### src/rtl/w5300_access_arbiter.sv
// Round-robin arbiter sharing one W5300 bus interface among NUM_REQ requesters.
// Keeps a side-effect-free dummy read on the bus whenever no real access is armed.
module w5300_access_arbiter #(
   parameter int         NUM_REQ        = 2,
   parameter logic [9:0] IDLE_ADDR      = 10'h000,
   parameter int         TIMEOUT_CYCLES = 1024
) (
   input  logic                    clk,
   input  logic                    rst_n,
   input  logic [NUM_REQ-1:0]      req,
   input  logic [NUM_REQ-1:0]      req_wr,
   input  logic [NUM_REQ*10-1:0]   req_addr,
   input  logic [NUM_REQ*16-1:0]   req_wdata,
   output logic [NUM_REQ-1:0]      gnt,
   output logic [NUM_REQ-1:0]      done,
   output logic [15:0]             rd_data,
   output logic                    err,
   output logic                    bus_ready,
   output logic [10:0]             bus_ctrl_addr,
   output logic [15:0]             bus_wr_data,
   input  logic [15:0]             bus_rd_data,
   input  logic                    bus_op_idle
);

   localparam int PW = (NUM_REQ > 1) ? $clog2(NUM_REQ) : 1;
   localparam int CW = $clog2(TIMEOUT_CYCLES) + 1;

   typedef enum logic [1:0] {IDLE, ARM, BUSY} state_t;

   state_t        state, state_nxt;
   logic [PW-1:0] rr_ptr, win, win_idx;
   logic          found;
   logic [CW-1:0] tmo_cnt;
   logic          timeout;
   logic          sel_wr;
   logic [9:0]    sel_addr;
   logic [15:0]   sel_wdata;
   logic          lat_wr;
   logic [9:0]    lat_addr;
   logic [15:0]   lat_wdata;

   // Search order starts one past the last winner, so nobody waits more than NUM_REQ-1 accesses.
   always_comb begin
      found     = 1'b0;
      win       = rr_ptr;
      sel_wr    = 1'b0;
      sel_addr  = '0;
      sel_wdata = '0;
      for (int k = 1; k <= NUM_REQ; k++) begin
         for (int j = 0; j < NUM_REQ; j++) begin
            if (!found && req[j] && (j == (int'(rr_ptr) + k) % NUM_REQ)) begin
               found = 1'b1;
               win   = PW'(j);
            end
         end
      end
      for (int j = 0; j < NUM_REQ; j++) begin
         if (PW'(j) == win) begin
            sel_wr    = req_wr[j];
            sel_addr  = req_addr[10*j +: 10];
            sel_wdata = req_wdata[16*j +: 16];
         end
      end
   end

   assign timeout = (tmo_cnt >= CW'(TIMEOUT_CYCLES - 1));

   // A launch in ARM wins over a simultaneous timeout: the bus has already taken the real address.
   always_comb begin
      state_nxt     = state;
      bus_ctrl_addr = {1'b0, IDLE_ADDR};
      bus_wr_data   = '0;
      case (state)
         IDLE: begin
            if (bus_ready && found && !(|done)) state_nxt = ARM;
         end
         ARM: begin
            bus_ctrl_addr = {lat_wr, lat_addr};
            bus_wr_data   = lat_wdata;
            if (bus_op_idle)  state_nxt = BUSY;
            else if (timeout) state_nxt = IDLE;
         end
         BUSY: begin
            if (bus_op_idle || timeout) state_nxt = IDLE;
         end
         default: state_nxt = IDLE;
      endcase
   end

   always_ff @(posedge clk or negedge rst_n) begin
      if (!rst_n) begin
         state     <= IDLE;
         rr_ptr    <= PW'(NUM_REQ - 1);
         win_idx   <= '0;
         gnt       <= '0;
         done      <= '0;
         err       <= 1'b0;
         rd_data   <= '0;
         bus_ready <= 1'b0;
         tmo_cnt   <= '0;
      end else begin
         state <= state_nxt;
         done  <= '0;
         err   <= 1'b0;
         if (bus_op_idle) bus_ready <= 1'b1;
         if (|done)       gnt       <= '0;
         case (state)
            IDLE: begin
               if (state_nxt == ARM) begin
                  gnt     <= NUM_REQ'(1) << win;
                  rr_ptr  <= win;
                  win_idx <= win;
                  tmo_cnt <= '0;
               end
            end
            ARM, BUSY: begin
               tmo_cnt <= tmo_cnt + CW'(1);
               if (state_nxt == IDLE) begin
                  done <= NUM_REQ'(1) << win_idx;
                  err  <= !(state == BUSY && bus_op_idle);
                  if (state == BUSY && bus_op_idle && !lat_wr) rd_data <= bus_rd_data;
               end
            end
            default: ;
         endcase
      end
   end

   // Access fields are only meaningful while granted, so they carry no reset.
   always_ff @(posedge clk) begin
      if (state == IDLE && state_nxt == ARM) begin
         lat_wr    <= sel_wr;
         lat_addr  <= sel_addr;
         lat_wdata <= sel_wdata;
      end
   end

endmodule

### config.mk
export PLATFORM = ihp-sg13g2
export DESIGN_NAME = w5300_access_arbiter
export DESIGN_NICKNAME = d
export VERILOG_FILES = /design/src/rtl/w5300_access_arbiter.sv
export SDC_FILE = /design/constraint.sdc
export NUM_CORES = 1
export LEC_CHECK = 0
export BUFFER_PORTS_ARGS = -buffer_cell sg13g2_buf_2
export CAP_MARGIN = 10
export CORE_MARGIN = 25
export CORE_UTILIZATION = 40
export DETAILED_ROUTE_END_ITERATION = 6
export PLACE_DENSITY = 0.78
export REMOVE_ABC_BUFFERS = 1
export SLEW_MARGIN = 25
export SYNTH_ARGS = -nofsm -noshare
export SYNTH_HDL_FRONTEND = slang
export SYNTH_SLANG_ARGS = --single-unit
export TNS_END_PERCENT = 100
### constraint.sdc
create_clock -name clk -period 3.01 [get_ports clk]
set_input_delay 0.602 -clock clk [delete_from_list [all_inputs] [get_ports clk]]
set_output_delay 0.602 -clock clk [all_outputs]
set_load 0.05 [all_outputs]
### ihp-sg13g2_excerpts/config.mk
# Some lines of ihp-sg13g2/config.mk
# A value set with ?= is a default, which the design's own settings replace.
export DONT_USE_CELLS += \
sg13g2_lgcp_1 \
sg13g2_sighold \
sg13g2_slgcp_1 \
sg13g2_dfrbp_2
export IO_PLACER_V ?= Metal2
export IO_PLACER_H ?= Metal3
export MIN_ROUTING_LAYER    ?= Metal2
export MAX_ROUTING_LAYER    ?= Metal5
### ihp-sg13g2_excerpts/tech.lef
# Some lines of ihp-sg13g2/lef/sg13g2_tech.lef
LAYER Metal1
  TYPE ROUTING ;
  DIRECTION HORIZONTAL ;
  PITCH 0.42 ;
  WIDTH 0.16 ;
END Metal1
LAYER Metal2
  TYPE ROUTING ;
  DIRECTION VERTICAL ;
  PITCH 0.48 ;
  WIDTH 0.20 ;
END Metal2
LAYER Metal3
  TYPE ROUTING ;
  DIRECTION HORIZONTAL ;
  PITCH 0.42 ;
  WIDTH 0.20 ;
END Metal3
LAYER Metal4
  TYPE ROUTING ;
  DIRECTION VERTICAL ;
  PITCH 0.48 ;
  WIDTH 0.20 ;
END Metal4
LAYER Metal5
  TYPE ROUTING ;
  DIRECTION HORIZONTAL ;
  PITCH 0.42 ;
  WIDTH 0.20 ;
END Metal5
# Some lines of ihp-sg13g2/lef/sg13g2_stdcell.lef
SITE CoreSite
  CLASS CORE ;
  SIZE 0.48 BY 3.78 ;
END CoreSite
### ihp-sg13g2_excerpts/setRC.tcl
# Some lines of ihp-sg13g2/setRC.tcl
# Resistance in kohm and capacitance in pF, per um of wire. Final timing uses extracted values instead.
set_layer_rc -layer Metal2 -resistance 2.53519E-03 -capacitance 1.69121E-04
set_layer_rc -layer Metal3 -resistance 1.54329E-03 -capacitance 1.82832E-04
set_layer_rc -layer Metal4 -resistance 6.31424E-04 -capacitance 1.66454E-04
set_layer_rc -layer Metal5 -resistance 6.84051E-04 -capacitance 8.57431E-05
set_wire_rc -signal -resistance 2.07259E-03 -capacitance 1.73072E-04
set_wire_rc -clock -resistance 2.48603E-03 -capacitance 1.44812E-04
### ihp-sg13g2_excerpts/cells.lib
/* Excerpt of the cell library that the flow read, with its values unchanged. It holds, for a
   selection of cell families, the type with the most instances after synthesis of the first run.
   Some cells of the worst setup path after layout of the first run are included. Some of that
   path's arcs have their delay table, with only the index points near the path's slews and loads.
   The other tables are samples, cut to their first index points. Everything else is left out. */
/* ihp-sg13g2/lib/sg13g2_stdcell_typ_1p20V_25C.lib */
library (sg13g2_stdcell_typ_1p20V_25C) {
  delay_model : table_lookup;
  capacitive_load_unit (1,pf);
  leakage_power_unit : "1pW";
  time_unit : "1ns";
  voltage_unit : "1V";
  nom_temperature : 25;
  nom_voltage : 1.2;
  operating_conditions (sg13g2_stdcell_typ_1p20V_25C) {
    process : 1;
    temperature : 25;
    voltage : 1.2;
  }
  power_lut_template (POWER_7x7ds1) {
    variable_1 : input_transition_time;
    variable_2 : total_output_net_capacitance;
  }
  lu_table_template (TIMING_DELAY_7x7ds1) {
    variable_1 : input_net_transition;
    variable_2 : total_output_net_capacitance;
  }
  power_lut_template (passive_POWER_7x1ds1) {
    variable_1 : input_transition_time;
  }
  cell (sg13g2_and2_1) {
    area : 9.072;
    cell_leakage_power : 137.61;
    pin (X) {
      direction : "output";
      function : "(A*B)";
      max_capacitance : 0.3;
      timing () {
        related_pin : "B";
        timing_sense : positive_unate;
        timing_type : combinational;
        cell_rise (TIMING_DELAY_7x7ds1) {
          index_1 ("0.0966, 0.174");
          index_2 ("0.001, 0.0234");
          values ( \
            "0.101782, 0.171414", \
            "0.12286, 0.19369" \
          );
        }
      }
    }
    pin (A) {
      direction : "input";
      capacitance : 0.00254256;
    }
    pin (B) {
      direction : "input";
      capacitance : 0.00253612;
    }
  }
  cell (sg13g2_buf_1) {
    area : 7.2576;
    pin (X) {
      direction : "output";
      function : "A";
      max_capacitance : 0.3;
      timing () {
        related_pin : "A";
        timing_sense : positive_unate;
        timing_type : combinational;
        cell_rise (TIMING_DELAY_7x7ds1) {
          index_1 ("0.0966, 0.174, 0.3294, 0.6408");
          index_2 ("0.001, 0.0234, 0.039");
          values ( \
            "0.0829743, 0.149228, 0.192875", \
            "0.103788, 0.170779, 0.214343", \
            "0.132908, 0.202704, 0.246186", \
            "0.172056, 0.249008, 0.292117" \
          );
        }
      }
    }
    pin (A) {
      direction : "input";
      capacitance : 0.00226339;
    }
  }
  cell (sg13g2_buf_2) {
    area : 9.072;
    pin (X) {
      direction : "output";
      function : "A";
      max_capacitance : 0.6;
      timing () {
        related_pin : "A";
        timing_sense : positive_unate;
        timing_type : combinational;
        cell_rise (TIMING_DELAY_7x7ds1) {
          index_1 ("0.0186, 0.0966, 0.174");
          index_2 ("0.0468, 0.078");
          values ( \
            "0.126202, 0.169967", \
            "0.164723, 0.20844", \
            "0.190429, 0.234213" \
          );
        }
      }
    }
    pin (A) {
      direction : "input";
      capacitance : 0.00261926;
    }
  }
  cell (sg13g2_dfrbpq_1) {
    area : 48.9888;
    cell_leakage_power : 510.516;
    pin (Q) {
      direction : "output";
      function : "IQ";
      max_capacitance : 0.3;
      timing () {
        related_pin : "CLK";
        timing_sense : non_unate;
        timing_type : rising_edge;
        cell_rise (TIMING_DELAY_7x7ds1) {
          index_1 ("0.0186, 0.0966");
          index_2 ("0.0234, 0.039");
          values ( \
            "0.221556, 0.264872", \
            "0.259702, 0.303134" \
          );
        }
      }
    }
    pin (CLK) {
      direction : "input";
      capacitance : 0.00276968;
      internal_power () {
        rise_power (passive_POWER_7x1ds1) {
          index_1 ("0.0186, 0.0966");
          values ( \
            "0.0110468, 0.0106605" \
          );
        }
      }
    }
    pin (D) {
      direction : "input";
      capacitance : 0.00141962;
    }
    pin (RESET_B) {
      direction : "input";
      capacitance : 0.00508666;
    }
    ff (IQ,IQN) {
      clear : "RESET_B'";
      clocked_on : "CLK";
      next_state : "D";
    }
  }
  cell (sg13g2_mux2_1) {
    area : 18.144;
    cell_leakage_power : 246.339;
    pin (X) {
      direction : "output";
      function : "(!S*A0)+(S*A1)";
      max_capacitance : 0.3;
      internal_power () {
        related_pin : "S";
        rise_power (POWER_7x7ds1) {
          index_1 ("0.0186, 0.0966");
          index_2 ("0.001, 0.0234");
          values ( \
            "0.00907677, 0.00945737", \
            "0.00898543, 0.00934673" \
          );
        }
      }
    }
    pin (A0) {
      direction : "input";
      capacitance : 0.00278055;
    }
    pin (A1) {
      direction : "input";
      capacitance : 0.00288461;
    }
    pin (S) {
      direction : "input";
      capacitance : 0.00505031;
    }
  }
  cell (sg13g2_nor2b_1) {
    area : 9.072;
    pin (Y) {
      direction : "output";
      function : "!(A+!B_N)";
      max_capacitance : 0.3;
      timing () {
        related_pin : "B_N";
        timing_sense : positive_unate;
        timing_type : combinational;
        cell_rise (TIMING_DELAY_7x7ds1) {
          index_1 ("0.0966, 0.174");
          index_2 ("0.0234, 0.039, 0.0648");
          values ( \
            "0.236985, 0.327056, 0.475574", \
            "0.258726, 0.348764, 0.49739" \
          );
        }
      }
    }
    pin (A) {
      direction : "input";
      capacitance : 0.00292348;
    }
    pin (B_N) {
      direction : "input";
      capacitance : 0.00226593;
    }
  }
}
# Cells and area after synthesis of the first run, for the excerpt's cell types
# synth_cell_usage
cell_type	n	total_area_um2
mux2_1	68	1233.8
dfrbpq_1	64	3135.3
and2_1	28	254.0
buf_2	6	54.4
buf_1	5	36.3
nor2b_1	1	9.1
types not in the excerpt (23)	88	932.6
all cells	260	5655.5

# Cell delays on the worst setup path of the routed design of the first run
# Extracted parasitics: loads include the wires, and delays are computed at the effective capacitance, not at the whole load.
# layout_path_start
kind	reg-to-output
launch_clk_at_ns	0.3254
# layout_path_arcs
cell_type	arc	edges	wire_delay_in_ns	input_transition_ns	load_cap_pF	cell_delay_ns
dfrbpq_1	CLK -> Q	rise -> rise	0.0000	0.0302	0.0303	0.2462
nor2b_1	B_N -> Y	rise -> rise	0.0004	0.1285	0.0385	0.3325
buf_1	A -> X	rise -> rise	0.0002	0.3266	0.0371	0.2398
and2_1	B -> X	rise -> rise	0.0011	0.1578	0.0043	0.1288
buf_2	A -> X	rise -> rise	0.0000	0.0338	0.0548	0.1444
# layout_capture
t_arrival_ns	1.4197
t_required_ns	2.4080
slack_ns	0.9883

==> impl_metrics.py, run 1 <==
metrics = {
    "status": {
        "outcome": "complete, but fails checks",
        "violations": "fanout limit",
    },
    "finish": {
        "final_cells": 435,
        "n_fill_cell": 769,
        "regArea_mm2": 0.00314,
        "layout-drive-gt1-share_pct": 34.3,
        "fin_util_pct": 53.3,
        "n_antenna_cell": 0,
        "nets": 512,
        "multi_input_area_mm2": 0.00234,
        "design_area_mm2": 0.00738,
        "syn2layout_area_growth_pct": 30.4,
    },
    "place": {
        "place_inst": 418,
        "port_buffers": 123,
        "globalplace.congestion": 0.598,
        "placed_area_mm2": 0.00698,
        "post-dp-hpwl_um": 10100,
    },
    "detailed_routing": {
        "dr.first_iter.drc_count": 125,
        "drt_wl_total_um": 12200,
        "vias": 2404,
        "dr.pass1.iters": 4,
        "via_per_inst": 5.53,
        "ant_nets": 0,
        "wl_per_cell_um": 28.1,
        "drcViolationCount": 0,
    },
    "logic_synthesis": {
        "ys_ff_latch": 64,
        "yosysWarnings": 1,
        "ys_seq_area_share_pct": 55.4,
        "postSynthAreaPerCell_um2": 21.8,
        "ys_types": 29,
        "netlist_instances": 260,
        "synthFlopType": "dfrbpq_1",
        "synth_area_mm2": 0.00566,
    },
    "timing": {
        "slew_viol_final": 0,
        "drv_fanout": 1,
        "worst_pin_slew_ps": 387,
        "clock.fmax_mhz": 495,
        "slew_headroom_pct": 84.6,
        "hold_viol": 0,
        "period_minus_slack_ps": 2020,
        "clock_skew_ps": 3.06,
        "tns_ps": 0,
        "fin_crit_sh_pct": 67.2,
        "final-setup-viol-count": 0,
        "grt_setup_unrepaired": "no",
    },
    "floorplanning": {
        "start_util_pct": 40.9,
        "rows": 31,
        "top_level_ports": 124,
        "die_width_um": 169,
        "die-area_mm2": 0.0285,
        "die_y_um": 169,
        "tap_cells": 0,
        "core_region_area_mm2": 0.0138,
    },
    "global_route": {
        "grt_pass1_wl_um": 18100,
        "grt_use_metal2_pct": 13.1,
        "antenna_found_initial": 0,
        "grt_max_degree": 17,
        "grt-ovfl-total": 0,
        "gr-max-usage-layer": "Metal2",
        "grtUsageTotal_pct": 5.85,
        "grt_use_metal4_pct": 0,
        "use_metal3_pct": 10.5,
        "grt_pass1_vias": 2665,
    },
    "clock_network": {
        "cts_setup_buffers": 0,
        "cts_buffers": 17,
        "path_clk_slew_ps": 30,
        "post_cts_resized": 0,
        "insertion_delay_ps": 330,
        "cts_max_level": 4,
        "cts_sinks": 64,
        "cts_tree": "done",
        "clock_path_buffers": 2,
        "cts_hold_buf": 0,
        "clockRootBuffer": "buf_4",
    },
    "flow_run": {
        "drv_cap": 0,
    },
    "setup_path": {
        "critPathCaptureType": "output pin",
        "critPathKind": "register to output pin",
        "worstPathRequired_ps": 2410,
        "cp.arrival_ps": 1420,
        "critPathMaxFanout": 8,
        "crit_path_start_kind": "register",
    },
    "worst_hold_path": {
        "holdCritPathClass": "register to register",
    },
    "power_and_ir_drop": {
        "power_density_mw_per_mm2": 536,
        "fin_total_pwr_mw": 3.95,
        "ir_worst_vdd_mv": 7.06,
        "leakage_nw": 450,
    },
}
[cell usage in the layout (no fill, tap or decap)]
| cell type | Yosys | final |
|---|---|---|
| a21o_1 | 2 | 2 |
| a21oi_1 | 12 | 12 |
| a221oi_1 | 3 | 3 |
| and2_1 | 28 | 28 |
| and3_1 | 2 | 2 |
| and4_1 | 3 | 3 |
| buf_1 | 5 | 23 |
| buf_2 | 6 | 123 |
| buf_4 | 2 | 1 |
| buf_8 | 1 | 16 |
| dfrbpq_1 | 64 | 64 |
| inv_1 | 6 | 6 |
| mux2_1 | 68 | 68 |
| mux2_2 | 6 | 6 |
| nand2_1 | 7 | 7 |
| nand2b_1 | 1 | 1 |
| nand2b_2 | 1 | 1 |
| nand3_1 | 11 | 11 |
| nand4_1 | 4 | 4 |
| nor2_1 | 6 | 6 |
| nor2_2 | 1 | 1 |
| nor2b_1 | 1 | 1 |
| nor3_1 | 1 | 1 |
| nor3_2 | 1 | 1 |
| o21ai_1 | 11 | 11 |
| or2_1 | 2 | 2 |
| tiehi | 1 | 27 |
| xnor2_1 | 1 | 1 |
| xor2_1 | 3 | 3 |
[report_power, final]
part | switching [mW] | internal, mW
Sequential | 0.133 | 1.65
Clock | 0.219 | 0.399
Combinational | 0.909 | 0.643
[cell usage after synthesis, drive strengths merged, types with 2 or more instances]
cell type | instances | share of area, %
a21o | 2 | 0.45
a21oi | 12 | 1.9
a221oi | 3 | 0.77
and2 | 28 | 4.5
and3 | 2 | 0.45
and4 | 3 | 0.77
buf | 14 | 2.5
dfrbpq | 64 | 55
inv | 6 | 0.58
mux2 | 74 | 24
nand2 | 7 | 0.90
nand2b | 2 | 0.42
nand3 | 11 | 1.8
nand4 | 4 | 0.77
nor2 | 7 | 0.96
nor3 | 2 | 0.45
o21ai | 11 | 1.8
or2 | 2 | 0.32
xor2 | 3 | 0.77
[sequential cells by signal, summed over array words and instances, names as in the netlist, 2 cells and up]
register	flops
gnt	2
tmo_cnt	11
done	2
lat_addr	10
rd_data	16
lat_wdata	16
state	2
[per-layer routing]
layer / part of all wire, % / vias to the layer above / routed length (um)
Metal5: 0 / - / 0
Metal4: 1.5 / 0 / 178
Metal3: 51 / 43 / 6230
Metal2: 48 / 1064 / 5840
Metal1: - / 1297 / -
[kinds of logic after synthesis]
group                  synth area share (%)
multiplexers                           23.9
AND/OR/NAND/NOR                        11.5
flip-flops                             55.4
AO/OA/AOI/OAI                          4.91
buffers and inverters                  3.11
XOR/XNOR                               1.03
other                                 0.128
[final cells by class]
cell class / count / area share, %
flip-flops and latches: 64 / 42.5
multi-input cells: 175 / 31.7
repair buffers: 146 / 17.4
inverters: 6 / 0.443
clock buffers: 17 / 5.31
tie cells: 27 / 2.66
[worst paths after layout]
path / depth (start not counted) / slack [ps] / from / to
worst max register to register: 5 / 1530 / state[1] / lat_wdata[2]
worst min register to register: 1 / 250 / win_idx / done[0]
worst min-delay path: 1 / 250 / win_idx / done[0]
max in group asynchronous: 3 / 2020 / rst_n / gnt[0]
min in group asynchronous: 1 / 460 / rst_n / rd_data[4]
worst max-delay path: 4 / 990 / state[0] / bus_wr_data[3]
[through the flow]
| stage | hold WS [ps] | worst slack, ps |
|---|---|---|
| floorplan | 231 | 1310 |
| global placement | 236 | 1240 |
| detailed placement | 236 | 1200 |
| CTS | 246 | 956 |
| global route | 271 | 823 |
| finish | 250 | 988 |
[critical path, stage by stage, from the launching register on]
cell      delay, ps
dfrbpq_1        250
nor2b_1         330
buf_1           240
and2_1          130
buf_2           140
Power figures use the tool's default switching activity.
==> run 2: changes to the inputs <==
--- a/config.mk
+++ b/config.mk
@@ -10,7 +10,7 @@
 export CORE_MARGIN = 25
 export CORE_UTILIZATION = 40
 export DETAILED_ROUTE_END_ITERATION = 6
-export PLACE_DENSITY = 0.78
+export PLACE_DENSITY = 0.8
 export REMOVE_ABC_BUFFERS = 1
 export SLEW_MARGIN = 25
 export SYNTH_ARGS = -nofsm -noshare
==> constraint.sdc (replaced) <==
create_clock -name clk -period 1.8 [get_ports clk]
set_input_delay 0.36 -clock clk [delete_from_list [all_inputs] [get_ports clk]]
set_output_delay 0.36 -clock clk [all_outputs]
set_load 0.05 [all_outputs]
==> run 2 against run 1 <==
The run still ends with fanout limit unresolved. Combinational power grew 69%. Sequential share of layout area shrank 0.21 points. Count of clock-buffer cells in the layout is the same. Non-clock buffer count grew 4. Global-route usage grew 0.080 points. Clock power grew 68%. Final cell count grew 0.92%. Total power grew 68%.
==> impl_metrics.py, run 2 (synthesized netlist as in run 1, its figures left out) <==
metrics = {
    "status": {
        "outcome": "complete, but fails checks",
        "violations": "fanout limit",
    },
    "global_route": {
        "antenna_found_initial": 0,
        "gr-max-usage-layer": "Metal2",
        "grt_use_metal4_pct": 0,
        "grt_use_metal2_pct": 13.4,
        "use_metal3_pct": 10.6,
        "grt-ovfl-total": 0,
        "grt_max_degree": 17,
        "grtUsageTotal_pct": 5.93,
        "grt_pass1_vias": 2673,
        "grt_pass1_wl_um": 18600,
    },
    "place": {
        "globalplace.congestion": 0.588,
        "place_inst": 422,
        "port_buffers": 123,
        "post-dp-hpwl_um": 10400,
        "place_ws_ps": 347,
    },
    "clock_network": {
        "cts_setup_buffers": 0,
        "clock_path_buffers": 2,
        "path_clk_slew_ps": 30,
        "cts_tree": "done",
        "cts_buffers": 17,
        "cts_max_level": 4,
        "clockRootBuffer": "buf_4",
        "insertion_delay_ps": 330,
        "cts_sinks": 64,
    },
    "timing": {
        "drv_fanout": 1,
        "hold_viol": 0,
        "final-setup-viol-count": 0,
        "holdWs_ps": 209,
        "slew_headroom_pct": 88.9,
        "grt_setup_unrepaired": "no",
        "tns_ps": 0,
        "slew_viol_final": 0,
        "fin_crit_sh_pct": 91.3,
        "fin_ws_ps": 157,
        "clock.fmax_mhz": 608,
        "worst_pin_slew_ps": 279,
        "clock_skew_ps": 3.26,
        "period_minus_slack_ps": 1640,
    },
    "finish": {
        "layout-drive-gt1-share_pct": 34.6,
        "layout_common_cells": "125 x buf_2, 68 x mux2_1, 64 x dfrbpq_1",
        "n_antenna_cell": 0,
        "layout_commonest_cell": "buf_2",
        "syn2layout_area_growth_pct": 31.1,
        "nets": 516,
        "final_cells": 439,
        "n_fill_cell": 758,
        "largestRegisters": "lat_wdata: 16 flops, rd_data: 16 flops, tmo_cnt: 11 flops",
        "fin_util_pct": 53.6,
    },
    "detailed_routing": {
        "drt-metal2-wl_um": 6260,
        "drcViolationCount": 0,
        "wl_per_cell_um": 28.4,
        "ant_nets": 0,
        "dr.first_iter.drc_count": 104,
        "metal4_length_um": 31,
        "metal3_length_um": 6200,
        "vias": 2390,
        "drt_wl_total_um": 12500,
        "dr.pass1.iters": 4,
        "via_per_inst": 5.44,
    },
    "setup_path": {
        "critical-path-slowest-cell": "dfrbpq_1",
        "rr_endpoint": "rd_data[2]",
        "cp.arrival_ps": 1280,
        "path_cells": "nor2b_2, buf_1, and2_1, buf_2",
        "crit_path_start_kind": "register",
        "r2r_slack_ps": 540,
        "r2r-start": "state[0]",
        "worstPathRequired_ps": 1440,
        "critPathMaxFanout": 8,
        "critPathCaptureType": "output pin",
        "slowest_delay_ps": 240,
        "critPathKind": "register to output pin",
        "r2r_cells": 4,
    },
    "worst_hold_path": {
        "hold_depth": 2,
        "holdCritPathClass": "primary input to register",
        "hold_path_end": "err",
        "hold_path_startpoint": "bus_op_idle",
    },
    "power_and_ir_drop": {
        "ir_worst_vdd_mv": 7.01,
        "power_density_mw_per_mm2": 897,
        "leakage_nw": 453,
    },
    "floorplanning": {
        "core_region_area_mm2": 0.0138,
        "die_y_um": 169,
        "rows": 31,
        "start_util_pct": 40.9,
        "top_level_ports": 124,
        "tap_cells": 0,
        "die-area_mm2": 0.0285,
        "die_width_um": 169,
    },
    "flow_run": {
        "drv_cap": 0,
    },
}
-- run 2: cell type report --
cell class,count,area [um^2],share of cell area (%)
flip-flops and latches,64,3140,42.3
multi-input cells,175,2340,31.6
repair buffers,150,1320,17.7
clock buffers,17,392,5.29
tie cells,27,196,2.64
inverters,6,32.7,0.441
-- run 2: timing repair --
action / in CTS / in global routing
endpoints found under the setup margin: 3 / 0
hold endpoints to repair: 0 / 0
gates resized for setup: 1 / 0
hold buffers: 0 / 0
-- run 2: metal layers --
layer   vias to the layer above  share of wire [%]
Metal1                     1308                  -
Metal2                     1069                 50
Metal3                       13                 50
Metal4                        0               0.25
Metal5                        -                  0
-- run 2: worst max-delay path, delay by kind of cell, from the launching register on --
kind	cells	cell delay [ps]
buffers and inverters	2	350
flip-flops	1	240
AND/OR/NAND/NOR	2	360
-- run 2: worst max-delay path by stage --
stage                     startpoint  slack, ps                to  cells after the start
final                       state[0]        160  bus_ctrl_addr[0]                      4
after global routing        state[0]         50    bus_wr_data[2]                      4
after detailed placement    state[0]        350  bus_ctrl_addr[0]                      4
after floorplan             state[0]        340  bus_ctrl_addr[0]                      2
after CTS                   state[0]        130  bus_ctrl_addr[0]                      4
after global placement        req[0]        420            lat_wr                      6
-- run 2: per-stage QoR --
step	power (mW)	instance area [um^2]
floorplan	4.86	5700
global placement	5.59	7020
detailed placement	5.65	7020
CTS	6.71	7410
global route	6.98	7410
finish	6.65	7410
-- run 2: power breakdown --
| part | internal [mW] | switching (mW) |
|---|---|---|
| Combinational | 1.10 | 1.52 |
| Sequential | 2.76 | 0.231 |
| Clock | 0.667 | 0.369 |
| Total | 4.53 | 2.12 |
